[config.mk]
export PLATFORM = asap7
export DESIGN_NAME = l1_mem_port_arbiter_flat
export DESIGN_NICKNAME = d
export VERILOG_FILES = /design/src/rtl/l1_mem_port_arbiter_if.sv /design/src/rtl/l1_mem_port_arbiter.sv /design/src/flat_wrapper.sv
export SDC_FILE = /design/constraint.sdc
export NUM_CORES = 1
export LEC_CHECK = 0
export BUFFER_PORTS_ARGS = -buffer_cell BUFx4_ASAP7_75t_R
export CAP_MARGIN = 40
export CORE_MARGIN = 1
export CORE_UTILIZATION = 35
export CORNER = TC
export CTS_BUF_LIST = BUFx8_ASAP7_75t_R
export CTS_CLUSTER_DIAMETER = 40
export DETAILED_ROUTE_END_ITERATION = 12
export PLACE_DENSITY = 0.62
export SLEW_MARGIN = 20
export SYNTH_ARGS = -nofsm -noshare
export SYNTH_HDL_FRONTEND = slang
export SYNTH_SLANG_ARGS = --single-unit
[constraint.sdc]
# times in ps, capacitances in fF
create_clock -name clk -period 430 [get_ports clk]
set_input_delay 64.5 -clock clk [delete_from_list [all_inputs] [get_ports clk]]
set_output_delay 64.5 -clock clk [all_outputs]
set_load 5 [all_outputs]
[src/rtl/l1_mem_port_arbiter_if.sv]
// Cache-style request/response port: requester drives valid/op/address/write data,
// responder returns a one-cycle ready pulse with the read block.
interface l1_mem_port_arbiter_if #(
  parameter int BW_ADDRESS = 32,
  parameter int BW_BLOCK   = 128
);
  logic                  valid;
  logic                  r0w1;
  logic [BW_ADDRESS-1:0] rwaddr;
  logic [BW_BLOCK-1:0]   wdata;
  logic                  ready;
  logic [BW_BLOCK-1:0]   rdata;

  modport master (output valid, r0w1, rwaddr, wdata, input  ready, rdata);
  modport slave  (input  valid, r0w1, rwaddr, wdata, output ready, rdata);
endinterface

[src/rtl/l1_mem_port_arbiter.sv]
// Round-robin arbiter sharing one downstream block port between the I-side and D-side L1.
// Side index 0 is I, 1 is D; one transaction in flight, RESP bubble between grants.
module l1_mem_port_arbiter #(
  parameter int BW_ADDRESS = 32,
  parameter int BW_BLOCK   = 128,
  parameter int BW_CNT     = 16
) (
  input  logic                  clk,
  input  logic                  rst_n,
  l1_mem_port_arbiter_if.slave  icache,
  l1_mem_port_arbiter_if.slave  dcache,
  l1_mem_port_arbiter_if.master mem,
  output logic [BW_CNT-1:0]     I_grant_cnt,
  output logic [BW_CNT-1:0]     D_grant_cnt
);
  localparam int NUM_SIDES = 2;

  typedef enum logic [1:0] {IDLE, BUSY, RESP} state_t;

  state_t                             state, state_nxt;
  logic [NUM_SIDES-1:0]               req, rdy;
  logic [NUM_SIDES-1:0][BW_BLOCK-1:0] rdat;
  logic [NUM_SIDES-1:0][BW_CNT-1:0]   cnt;
  logic                               owner, last, win, grant, done;
  logic                               bus_vld, bus_r0w1;
  logic [BW_ADDRESS-1:0]              bus_addr;
  logic [BW_BLOCK-1:0]                bus_wdata;

  assign req   = {dcache.valid, icache.valid};
  // D wins if alone, or on a tie when I was served last
  assign win   = req[1] & (~req[0] | ~last);
  assign grant = (state == IDLE) & (|req);
  assign done  = (state == BUSY) & mem.ready;

  always_ff @(posedge clk or negedge rst_n)
    if (!rst_n) state <= IDLE;
    else        state <= state_nxt;

  always_comb begin
    state_nxt = state;
    unique case (state)
      IDLE:    if (grant)     state_nxt = BUSY;
      BUSY:    if (mem.ready) state_nxt = RESP;
      RESP:                   state_nxt = IDLE;
      default:                state_nxt = IDLE;
    endcase
  end

  always_ff @(posedge clk or negedge rst_n) begin
    if (!rst_n) begin
      bus_vld   <= 1'b0;
      bus_r0w1  <= 1'b0;
      bus_addr  <= '0;
      bus_wdata <= '0;
      owner     <= 1'b1;
      last      <= 1'b0;
      rdy       <= '0;
      rdat      <= '0;
      cnt       <= '0;
    end else begin
      rdy <= '0;
      if (grant) begin
        bus_vld   <= 1'b1;
        bus_r0w1  <= win ? dcache.r0w1   : icache.r0w1;
        bus_addr  <= win ? dcache.rwaddr : icache.rwaddr;
        bus_wdata <= win ? dcache.wdata  : icache.wdata;
        owner     <= win;
        last      <= win;
      end else if (done) begin
        bus_vld   <= 1'b0;
      end
      for (int s = 0; s < NUM_SIDES; s++) begin
        // a requester that abandoned its request gets no pulse and keeps its old block
        if (done && owner == 1'(s) && req[s]) begin
          rdy[s]  <= 1'b1;
          rdat[s] <= mem.rdata;
        end
        if (grant && win == 1'(s) && !(&cnt[s])) cnt[s] <= cnt[s] + 1'b1;
      end
    end
  end

  assign mem.valid    = bus_vld;
  assign mem.r0w1     = bus_r0w1;
  assign mem.rwaddr   = bus_addr;
  assign mem.wdata    = bus_wdata;
  assign icache.ready = rdy[0];
  assign icache.rdata = rdat[0];
  assign dcache.ready = rdy[1];
  assign dcache.rdata = rdat[1];
  assign I_grant_cnt  = cnt[0];
  assign D_grant_cnt  = cnt[1];
endmodule
[src/flat_wrapper.sv]
// flat-port wrapper written by rule: the top's interface ports become plain ports
module l1_mem_port_arbiter_flat 
#(
  parameter int BW_ADDRESS = 32,
  parameter int BW_BLOCK   = 128,
  parameter int BW_CNT     = 16
)
  (clk, rst_n, I_grant_cnt, D_grant_cnt, icache_valid, icache_r0w1, icache_rwaddr, icache_wdata, icache_ready, icache_rdata, dcache_valid, dcache_r0w1, dcache_rwaddr, dcache_wdata, dcache_ready, dcache_rdata, mem_valid, mem_r0w1, mem_rwaddr, mem_wdata, mem_ready, mem_rdata);
  l1_mem_port_arbiter_if #(.BW_ADDRESS(BW_ADDRESS), .BW_BLOCK(BW_BLOCK)) icache_i ();
  l1_mem_port_arbiter_if #(.BW_ADDRESS(BW_ADDRESS), .BW_BLOCK(BW_BLOCK)) dcache_i ();
  l1_mem_port_arbiter_if #(.BW_ADDRESS(BW_ADDRESS), .BW_BLOCK(BW_BLOCK)) mem_i ();
  input  logic clk;
  input  logic rst_n;
  output logic [BW_CNT-1:0] I_grant_cnt;
  output logic [BW_CNT-1:0] D_grant_cnt;
  input wire logic [$bits(icache_i.valid)-1:0] icache_valid;
  input wire logic [$bits(icache_i.r0w1)-1:0] icache_r0w1;
  input wire logic [$bits(icache_i.rwaddr)-1:0] icache_rwaddr;
  input wire logic [$bits(icache_i.wdata)-1:0] icache_wdata;
  output wire logic [$bits(icache_i.ready)-1:0] icache_ready;
  output wire logic [$bits(icache_i.rdata)-1:0] icache_rdata;
  input wire logic [$bits(dcache_i.valid)-1:0] dcache_valid;
  input wire logic [$bits(dcache_i.r0w1)-1:0] dcache_r0w1;
  input wire logic [$bits(dcache_i.rwaddr)-1:0] dcache_rwaddr;
  input wire logic [$bits(dcache_i.wdata)-1:0] dcache_wdata;
  output wire logic [$bits(dcache_i.ready)-1:0] dcache_ready;
  output wire logic [$bits(dcache_i.rdata)-1:0] dcache_rdata;
  output wire logic [$bits(mem_i.valid)-1:0] mem_valid;
  output wire logic [$bits(mem_i.r0w1)-1:0] mem_r0w1;
  output wire logic [$bits(mem_i.rwaddr)-1:0] mem_rwaddr;
  output wire logic [$bits(mem_i.wdata)-1:0] mem_wdata;
  input wire logic [$bits(mem_i.ready)-1:0] mem_ready;
  input wire logic [$bits(mem_i.rdata)-1:0] mem_rdata;
  assign icache_i.valid = icache_valid;
  assign icache_i.r0w1 = icache_r0w1;
  assign icache_i.rwaddr = icache_rwaddr;
  assign icache_i.wdata = icache_wdata;
  assign icache_ready = icache_i.ready;
  assign icache_rdata = icache_i.rdata;
  assign dcache_i.valid = dcache_valid;
  assign dcache_i.r0w1 = dcache_r0w1;
  assign dcache_i.rwaddr = dcache_rwaddr;
  assign dcache_i.wdata = dcache_wdata;
  assign dcache_ready = dcache_i.ready;
  assign dcache_rdata = dcache_i.rdata;
  assign mem_valid = mem_i.valid;
  assign mem_r0w1 = mem_i.r0w1;
  assign mem_rwaddr = mem_i.rwaddr;
  assign mem_wdata = mem_i.wdata;
  assign mem_i.ready = mem_ready;
  assign mem_i.rdata = mem_rdata;
  l1_mem_port_arbiter #(.BW_ADDRESS(BW_ADDRESS), .BW_BLOCK(BW_BLOCK), .BW_CNT(BW_CNT)) u_core (.clk(clk), .rst_n(rst_n), .icache(icache_i), .dcache(dcache_i), .mem(mem_i), .I_grant_cnt(I_grant_cnt), .D_grant_cnt(D_grant_cnt));
endmodule
Word level (Yosys, flattened, before mapping)
Cells that the tools add are included.

Input port bits: 455. Output and inout bits: 452. Word-level logic and storage cells: 51. Register bits after elaboration: 456.

Mux-type cells: 10. Equality and inequality tests: 3. Bitwise logic cells: 8. $add $sub $neg: 2. Reduce and logical (&&, ||, !) cells: 16.

Operators with widths (count): 2-to-1 mux 128 bit (1); adder 16 x 1 -> 16 bit, second input constant (2); 2-to-1 mux 32 bit (1); AND reduction 16 bit (2); logical AND 1 bit (8); 2-to-1 mux 1 bit (5); 2-to-1 mux 2 bit (2); NOT 1 bit (4); case mux 2 bit (2 select lines) (1); bitwise AND 1 bit (3); == test 2 x 1 -> 1 bit, second input constant (1); zero test 1 bit (2); zero test 2 bit (1); != test 2 x 1 -> 1 bit, second input constant (1); != test 2 bit, second input constant (1); AND reduction 2 bit (1); nonzero test 2 bit (1); OR reduction 2 bit (1); bitwise OR 1 bit (1).

Longest topological paths before layout
Gate-level depths: netlist of the first run.

Depth in word-level cells: 6. Mapped depth: 7.

Worst setup path after synthesis of the first run
OpenSTA, ideal clock, no wires.

Path kind: register -> register. Start point: register u_core.cnt, in the netlist u_core.I_grant_cnt[0]. End point: register u_core.cnt, in the netlist u_core.I_grant_cnt[14]. Library setup time: 27.9 ps. Path buffers: 1. Setup slack: 159.7 ps. Arrival time: 242.3 ps. Required time: 402.1 ps. Clock period less this slack: 270.3 ps. Stages on the path, launching flop included: 6. Cells stage by stage: DFFASRHQNx1 -> OR4x1 -> OR3x1 -> BUFx3 -> OR5x1 -> XNOR2x1.

Word-level cells in the longest chain between the ends: 3. Elaborated cells between the ends (all ways): 4. Those cells by class: add/sub: 1; reduce/logical: 3.

RTL lines: start: declaration (RTL line l1_mem_port_arbiter.sv:23) `logic [NUM_SIDES-1:0][BW_CNT-1:0] cnt;`; start signal: assignment (RTL line l1_mem_port_arbiter.sv:59) `cnt <= '0;`; branches (longest 3 deep; another with adder 16 x 1 -> 16 bit).

Several ways; the timed one is not identified. A chain may end at the register's enable or synchronous reset.

Final worst setup path of the first run
Start point: register u_core.state[1]. End point: register u_core.rdat, in the netlist u_core.dcache.rdata[22].

Word-level cells in the longest chain between the ends: 4.

RTL lines: start: declaration (RTL line l1_mem_port_arbiter.sv:20) `state_t state, state_nxt;`; start signal: assignment (RTL line l1_mem_port_arbiter.sv:37) `else state <= state_nxt;`; == test 2 x 1 -> 1 bit (RTL line l1_mem_port_arbiter.sv:33) `assign done = (state == BUSY) & mem.ready;`; bitwise AND 1 bit (RTL line l1_mem_port_arbiter.sv:33); logical AND 1 bit (2 in series) (RTL line l1_mem_port_arbiter.sv:74) `if (done && owner == 1'(s) && req[s]) begin`; end signal: indexed assignment (RTL line l1_mem_port_arbiter.sv:76) `rdat[s] <= mem.rdata;`; end: declaration (RTL line l1_mem_port_arbiter.sv:22) `logic [NUM_SIDES-1:0][BW_BLOCK-1:0] rdat;`.

Every way passes these cells.

==> results of run 1 <==
worst max-delay path: stages (launching register included):
cell and delay, ps:
DFFASRHQNx1 79, INVx1 24, OR5x1 59, BUFx6f 33, BUFx24 53, AND2x2 43, AO21x1 23
where the power goes:
part	internal, mW	switching [mW]	total [mW]	leakage [nW]
combinational	1.93	2.25	4.18	239
sequential	2.09	0.196	2.28	79.6
clock	0.631	0.468	1.10	20.0
total	4.64	2.91	7.56	338
worst min-delay path by stage:
| stage | end | slack [ps] | startpoint | cells past startpoint |
|---|---|---|---|---|
| finish | u_core.mem.wdata[54] | 7 | icache_wdata[54] | 2 |
| global route | u_core.mem.wdata[24] | -0.2 | icache_wdata[24] | 2 |
| CTS | u_core.mem.wdata[68] | 0.009 | dcache_wdata[68] | 2 |
| detailed placement | u_core.mem.valid | 59 | u_core.mem.valid | 1 |
| global placement | u_core.mem.valid | 57 | u_core.mem.valid | 1 |
| floorplan | u_core.owner | 38 | rst_n | 0 |
cell usage in the layout, fill, tap and decap left out:
cell type      n
AO211x2        1
OR3x1         14
OR2x2        131
AOI22x1        4
AOI21x1        5
INVx3          5
NOR3x1         5
INVx2          8
OA21x2       131
BUFx2        293
XNOR2x2       10
DFFASRHQNx1  456
XNOR2x1        5
BUFx10         2
BUFx12         1
OR5x1          5
BUFx6f        15
INVx1        474
OAI21x1        5
INVx4          2
AND2x2       133
AND3x1         2
BUFx24         1
OA211x2        2
NAND3x1        2
BUFx3         20
AO222x2      161
TIEHIx1      456
NAND2x1        5
NOR2x1         7
OR4x1         20
BUFx8         79
AO21x1       132
BUFx4        905
AND4x1         1
cells in the mapped netlist:
cell type / n / area share, %
AND2x2: 133 / 4.0
NOR3x1: 5 / 0.28
NOR2x1: 7 / 0.21
AO222x2: 161 / 9.7
BUFx4f: 8 / 0.32
AND4x1: 1 / 0.035
BUFx2: 54 / 1.4
OR5x1: 5 / 0.20
OR2x2: 131 / 3.9
OAI21x1: 5 / 0.20
AO21x1: 132 / 4.0
OA211x2: 2 / 0.080
XNOR2x1: 5 / 0.30
NAND3x1: 2 / 0.11
OR4x1: 20 / 0.70
AND3x1: 2 / 0.060
OR3x1: 14 / 0.42
TIEHIx1: 1 / 0.015
AOI22x1: 4 / 0.20
BUFx6f: 10 / 0.50
DFFASRHQNx1: 456 / 60
OA21x2: 131 / 4.6
AO211x2: 1 / 0.080
INVx1: 464 / 7.0
BUFx3: 42 / 1.3
NAND2x1: 5 / 0.15
XNOR2x2: 10 / 0.55
AOI21x1: 5 / 0.20
flip-flops by register name, indices dropped and copies added, names as in the netlist:
register / cells
u_core.D_grant_cnt: 16
u_core.I_grant_cnt: 16
u_core.dcache.rdata: 128
u_core.icache.rdata: 128
u_core.last: 1
u_core.mem.r0w1: 1
u_core.mem.rwaddr: 32
u_core.mem.valid: 1
u_core.mem.wdata: 128
u_core.owner: 1
u_core.rdy: 2
u_core.state: 2
metrics by stage:
step                total power [mW]  util [%]  hold slack [ps]
CTS                             7.55      53.0          0.00880
finish                          7.56      53.8             7.21
global route                    7.77      53.8           -0.162
floorplan                       4.94         -             37.8
detailed placement              6.43      49.3             59.1
global placement                6.40      49.3             57.1
routing by layer:
metal  track usage [%]  vias to the layer above  share of wire [%]
M7                   0                        -                  0
M6                   0                        0             0.0096
M5                4.83                       12                6.3
M4                8.40                      541                 16
M3                25.0                     2247                 47
M2                25.2                    13400                 31
M1                   -                     8731                  -
cell type report:
type,instances,area [µm²]
Sequential cell,456,173
Clock buffer,79,13.8
Fill cell,3991,380
Inverter,464,20.4
Clock inverter,25,1.37
Multi-Input combinational cell,781,87.2
Tap cell,266,7.76
Timing Repair Buffer,1237,119
Tie cell,456,19.9
cells by family (layout without fill, tap and decap cells):
family,Yosys count,count (layout),synth area share (%)
AO/OA/AOI/OAI,441,441,19.0
AND/OR/NAND/NOR,325,325,10.1
flip-flops,456,456,59.5
XOR/XNOR,15,15,0.854
other,1,456,0.0151
buffers and inverters,578,1805,10.4
timing repair:
item | 4_1_cts | 5_1_grt
hold endpoints to repair | 289 | 67
hold buffers | 217 | 76
setup buffers | 0 | 0
==> results.yml, run 1 <==
placed_design:
  dpl-instance-area_um2: 405
  place_ws_ps: 81.7
  port_buffers: 906
  place_inst: 3366
  routabilityCongestion: 0.611
  dpl.hpwl_um: 8160
clock_tree:
  clk_latency_ps: 90
  clock_sinks: 456
  clockRootBuffer: "BUFx8"
  cts_resized: 0
  cts_tree: "done"
  clockBufferDepth: 3
  path_clk_slew_ps: 16
  h-tree-depth: 2
  cts_buffers: 55
drt:
  drt_iter0_markers: 584
  via_count: 25000
  post_drt_wl_per_cell_um: 2.77
  drt_pass1_iterations: 6
  postRouteAntennaNets: 0
  drc_errors: 0
  m2_length_um: 3250
  m3_wirelength_um: 4850
  drt_wl_total_um: 10400
  vias_per_cell: 6.63
  m4_length_um: 1660
setup_path:
  r2r-start: "u_core.state[1]"
  crit_type: "register to register"
  worstPathRequired_ps: 511
  critPathMaxFanout: 70
  setup.worst_path.start: "u_core.state[1]"
  r2r-end: "u_core.dcache.rdata[22]"
  worstRegToRegCells: 6
  r2r_setup_slack_ps: 46
  cp.arrival_ps: 465
  worstSetupEndpoint: "u_core.dcache.rdata[22]"
  endpoint_kind: "register"
  startpoint_type: "register"
yosys:
  yosys_warnings: 1
  ys_seq_area_share_pct: 59.5
  ys_types: 28
  postSynthAreaPerCell_um2: 0.160
  netlist_area_um2: 290
  postSynthCellCount: 1816
  yosys_register_bits: 456
sta:
  setup_violations: 0
  worst_pin_slew_ps: 213
  rsz0062_at_grt: "no"
  worst_slack_ps: 45.8
  skew_ps: 5.82
  setup_tns_ps: 0
  fmaxAchievable_ghz: 2.60
  relSlewSlack_pct: 33.4
  period_minus_slack_ps: 384
  hold_violations: 0
  final.period_utilization_pct: 89.3
  slew_violations: 0
global_routing:
  grtUsageTotal_pct: 12.8
  grt_overflow: 0
  first_global_vias: 22600
  grt_max_degree: 111
  grt_pass1_wl_um: 14800
power_and_ir_drop:
  peakVddDrop_v: 0.00591
  power.density_mw_per_mm2: 17100
  leakage_nw: 338
layout:
  drive_gt1_share_pct: 54.3
  area_delta_synth_final_pct: 52.2
  antenna_cells: 0
  layoutNonFillerInstCount: 3764
  final_area_um2: 442
  final_nets: 3906
flow_run:
  cap_violations: 0
floorplan:
  die_y_um: 30.8
  ios: 907
  die_w_um: 30.8
  die-area_um2: 949
  core_area_um2: 822
  start_util_pct: 35.3
  fp-row-count: 106
status:
  status: "completed"
hold_path:
  hold_path_class: "primary input to register"
Power figures use the tool's default switching activity.
==> inputs of run 2 (changes only) <==
--- a/config.mk
+++ b/config.mk
@@ -13,7 +13,7 @@
 export CTS_BUF_LIST = BUFx8_ASAP7_75t_R
 export CTS_CLUSTER_DIAMETER = 40
 export DETAILED_ROUTE_END_ITERATION = 12
-export PLACE_DENSITY = 0.62
+export PLACE_DENSITY = 0.65
 export SLEW_MARGIN = 20
 export SYNTH_ARGS = -nofsm -noshare
 export SYNTH_HDL_FRONTEND = slang
==> constraint.sdc (replaced) <==
# times in ps, capacitances in fF
create_clock -name clk -period 340 [get_ports clk]
set_input_delay 51 -clock clk [delete_from_list [all_inputs] [get_ports clk]]
set_output_delay 51 -clock clk [all_outputs]
set_load 5 [all_outputs]
==> results.yml, run 2 (synthesis results as in run 1) <==
layout:
  final_nets: 4170
  drive_gt1_share_pct: 57.4
  most-common-layout-cells: "BUFx4 (905), BUFx2 (537), INVx1 (477)"
  area_delta_synth_final_pct: 58.7
  layoutNonFillerInstCount: 4022
  fin_util_pct: 56.1
  mostFrequentLayoutCell: "BUFx4"
  antenna_cells: 0
power_and_ir_drop:
  swShare_pct: 38.2
  power.switching_mw: 3.79
  p_int_mw: 6.12
  comb_power_share_pct: 57.5
  clkPwrFrac_pct: 13.4
  peakVddDrop_v: 0.00531
  power.density_mw_per_mm2: 21500
  pwr-share-seq_pct: 29.1
  leakage_nw: 357
placed_design:
  routabilityCongestion: 0.627
  dpl.hpwl_um: 8220
  place_inst: 3385
  place_ws_ps: 17.7
  port_buffers: 906
setup_path:
  slowest_delay_ps: 64
  startpoint_type: "register"
  setup.worst_path.start: "u_core.state[0]"
  endpoint_kind: "register"
  crit_slowest_cell: "DFFASRHQNx1"
  r2r_setup_slack_ps: 9
  worstRegToRegCells: 7
  path_cells: "BUFx3, AND2x2, OA211x2, BUFx6f, BUFx6f, AO222x2, BUFx2"
  critPathMaxFanout: 19
  cp.arrival_ps: 416
  r2r-end: "u_core.mem.rwaddr[22]"
  cp_common_cell: "BUFx6f"
  worstPathRequired_ps: 424
  r2r-start: "u_core.state[0]"
  crit_type: "register to register"
sta:
  hold_violations: 0
  rsz0062_at_grt: "no"
  setup_violations: 0
  setup_tns_ps: 0
  fmaxAchievable_ghz: 3.02
  relSlewSlack_pct: 46.3
  hold_slack_ps: 6.59
  worst_slack_ps: 8.54
  skew_ps: 6.00
  period_minus_slack_ps: 331
  slew_violations: 0
  final.period_utilization_pct: 97.5
  worst_pin_slew_ps: 172
drt:
  vias_per_cell: 6.63
  drt_pass1_iterations: 4
  postRouteAntennaNets: 0
  m3_wirelength_um: 5050
  m4_length_um: 1740
  drc_errors: 0
  via_count: 26600
  post_drt_wl_per_cell_um: 2.65
  drt_wl_total_um: 10700
  drt_iter0_markers: 718
  m2_length_um: 3180
floorplan:
  die_y_um: 30.8
  ios: 907
  start_util_pct: 35.3
  fp-row-count: 106
  die_w_um: 30.8
  core_area_um2: 822
  die-area_um2: 949
global_routing:
  grt_overflow: 0
  first_global_vias: 24200
  grt_pass1_wl_um: 15200
  grtUsageTotal_pct: 13.1
  grt_max_degree: 84
clock_tree:
  clk_latency_ps: 90
  path_clk_slew_ps: 15
  h-tree-depth: 2
  cts_buffers: 56
  cts_tree: "done"
  clock_sinks: 456
  clockRootBuffer: "BUFx8"
  clockBufferDepth: 3
  post-cts-setup-buffers: 0
  cts_hold_buf: 501
hold_path:
  hold_path_class: "primary input to register"
  hold_path_depth: 3
  hold_end: "u_core.dcache.rdata[82]"
  hp-start: "mem_rdata[82]"
status:
  status: "completed"
flow_run:
  cap_violations: 0
==> run 2: changes by cell type in the layout (fill, tap and decap cells not counted), moves of 3 or more <==
| cell | before | now |
|---|---|---|
| BUFx6f | 15 | 24 |
| INVx1 | 474 | 477 |
| BUFx8 | 79 | 74 |
| BUFx3 | 20 | 30 |
| INVx2 | 8 | 5 |
| BUFx2 | 293 | 537 |
==> run 2: how the worst max path moves through the flow <==
stage,slack [ps],cells after the start,endpoint
5_1_grt,7,6,u_core.mem.wdata[8]
4_1_cts,18,7,u_core.mem.rwaddr[18]
3_3_place_gp,18,6,u_core.icache.rdata[12]
3_5_place_dp,18,6,u_core.icache.rdata[1]
2_1_floorplan,70,5,u_core.I_grant_cnt[14]
6_report,9,7,u_core.mem.rwaddr[22]
==> run 2: per-stage QoR <==
step / instance area [µm²] / power (mW)
CTS: 458 / 9.90
detailed placement: 407 / 8.16
global placement: 407 / 8.13
floorplan: 310 / 6.24
finish: 461 / 9.91
global route: 461 / 10.2
==> run 2: critical path: cells and delay by family (launching register included) <==
kind | cells | cell delay, ps
simple gates | 1 | 24
compound gates | 2 | 103
flops | 1 | 64
buf+inv | 4 | 118
==> run 2: power groups by stage <==
| stage | clock network, mW | registers [mW] | logic, mW |
|---|---|---|---|
| floorplan | 0 | 2.89 | 3.36 |
| global placement | 0 | 2.91 | 5.22 |
| detailed placement | 0 | 2.92 | 5.25 |
| CTS | 1.33 | 2.88 | 5.69 |
| global route | 1.39 | 2.91 | 5.87 |
| finish | 1.33 | 2.88 | 5.70 |
==> run 2: area by class of cell <==
class,instances,area [µm²]
clock buffers,73,12.8
clock inverters,26,1.41
fillers,3877,361
inverters,464,20.4
multi-input cells,781,87.2
flip-flops and latches,456,173
well taps,266,7.76
tie cells,456,19.9
repair buffers,1500,139
==> run 2: per-layer routing <==
metal	global-route usage (%)	part of all wire, %	vias to the layer above
M6	0	0	0
M4	7.59	16	586
M2	25.6	30	14200
M1	-	-	9253
M3	26.3	47	2601
M7	0	0	-
M5	5.08	6.5	6
==> inputs of run 3 (changes only) <==
--- a/config.mk
+++ b/config.mk
@@ -10,7 +10,6 @@
 export CORE_MARGIN = 1
 export CORE_UTILIZATION = 35
 export CORNER = TC
-export CTS_BUF_LIST = BUFx8_ASAP7_75t_R
 export CTS_CLUSTER_DIAMETER = 40
 export DETAILED_ROUTE_END_ITERATION = 12
 export PLACE_DENSITY = 0.65
==> results.yml, run 3 (synthesis results as in run 1) <==
status:
  status: "finished, violations left"
  violations: "negative setup slack"
placed_design:
  routabilityCongestion: 0.627
  dpl-instance-area_um2: 407
  port_buffers: 906
  place_inst: 3385
  dpl.hpwl_um: 8220
setup_path:
  startpoint_type: "register"
  r2r_setup_slack_ps: -7
  worstPathRequired_ps: 431
  endpoint_kind: "register"
  critPathMaxFanout: 61
  crit_type: "register to register"
  cp.arrival_ps: 437
power_and_ir_drop:
  power.density_mw_per_mm2: 20400
  leakage_nw: 380
  p_total_mw: 9.90
  peakVddDrop_v: 0.00611
drt:
  m2_length_um: 3340
  postRouteAntennaNets: 0
  drc_errors: 0
  m3_wirelength_um: 5570
  via_count: 28800
  drt_wl_total_um: 11500
  drt_pass1_iterations: 4
  vias_per_cell: 6.65
  m4_length_um: 1920
  drt_iter0_markers: 842
  post_drt_wl_per_cell_um: 2.66
sta:
  relSlewSlack_pct: 36.6
  fmaxAchievable_ghz: 2.89
  hold_slack_ps: 3.88
  worst_pin_slew_ps: 203
  period_minus_slack_ps: 347
  rsz0062_at_grt: "no"
  hold_violations: 0
  final.period_utilization_pct: 102
  skew_ps: 9.99
  worst_slack_ps: -6.51
  slew_violations: 0
  setup_violations: 24
layout:
  final_area_um2: 485
  final_nets: 4507
  nFillCells: 3684
  layoutNonFillerInstCount: 4336
  multi_input_area_um2: 87.2
  antenna_cells: 0
  most-common-layout-cells: "BUFx2 (906), BUFx4 (905), INVx1 (462)"
  seq_area_um2: 173
  drive_gt1_share_pct: 61.0
  mostFrequentLayoutCell: "BUFx2"
  area_delta_synth_final_pct: 66.9
global_routing:
  grtUsageTotal_pct: 13.3
  grt_max_degree: 85
  grt_overflow: 0
  first_global_vias: 24800
  grt_pass1_wl_um: 15600
clock_tree:
  path_clk_slew_ps: 18
  clk_latency_ps: 100
  cts_buffers: 26
  clockRootBuffer: "BUFx8"
  h-tree-depth: 1
  clock_sinks: 456
  clockBufferDepth: 3
  cts_tree: "done"
  post-cts-setup-buffers: 0
flow_run:
  cap_violations: 0
floorplan:
  die-area_um2: 949
  fp-row-count: 106
  die_y_um: 30.8
  core_area_um2: 822
  die_w_um: 30.8
  start_util_pct: 35.3
  ios: 907
hold_path:
  hold_path_class: "primary input to asynchronous set/reset pin"
## run 3: cell count changes in the layout (fill, tap and decap cells not counted), moves of 3 or more
cell	delta
BUFx10	+3
BUFx16f	+24
BUFx2	+369
BUFx8	-66
INVx1	-15
INVx2	-5
## run 3: per-layer routing
layer  global-route usage (%)  vias to the layer above  share of wire, %
M7                          0                        -                 0
M4                       6.85                      552                17
M6                      0.150                        2              0.11
M3                       27.3                     3142                48
M5                       4.44                        6               6.0
M2                       26.9                    15200                29
M1                          -                     9905                 -
## run 3: path summary, 6_finish.rpt
path	start	to	depth (start not counted)
setup reg to reg	u_core.state[0]	u_core.mem.wdata[120]	6
min in group clk	dcache_wdata[83]	u_core.mem.wdata[83]	3
hold reg to reg	u_core.mem.valid	u_core.mem.valid	1
setup / recovery	u_core.state[0]	u_core.mem.wdata[120]	6
hold / removal	rst_n	u_core.icache.rdata[112]	3
max in group asynchronous	rst_n	u_core.owner	3
## run 3: critical path: stages, from the launching register on
cell and delay [ps]:
DFFASRHQNx1 65, BUFx3 30, AND2x2 24, OA211x2 57, BUFx24 42, AO222x2 63
BUFx2 22
## run 3: metrics by stage
stage	TNS (ps)	setup WS, ps	util (%)
2_1_floorplan	0	69.7	-
3_3_place_gp	0	17.6	49.6
3_5_place_dp	0	17.7	49.6
4_1_cts	0	17.4	57.0
5_1_grt	0	0.288	58.9
6_report	-81.8	-6.51	58.9
## run 3: area by class of cell
cell class,count,area share (%)
inverters,464,4.20
clock inverters,10,0.274
flip-flops and latches,456,35.7
multi-input cells,781,18.0
tie cells,456,4.12
clock buffers,36,2.00
well taps,266,1.60
repair buffers,1867,34.1
## run 3: where the power goes
part	total [mW]	internal, mW	switching [mW]
sequential	2.89	2.64	0.251
combinational	5.83	2.79	3.03
clock	1.19	0.611	0.580
total	9.90	6.04	3.86
## run 3: what timing repair did
item / in CTS / in global routing
endpoints found under the hold margin: 505 / 162
setup endpoints to repair: 0 / 6
hold buffers: 689 / 216
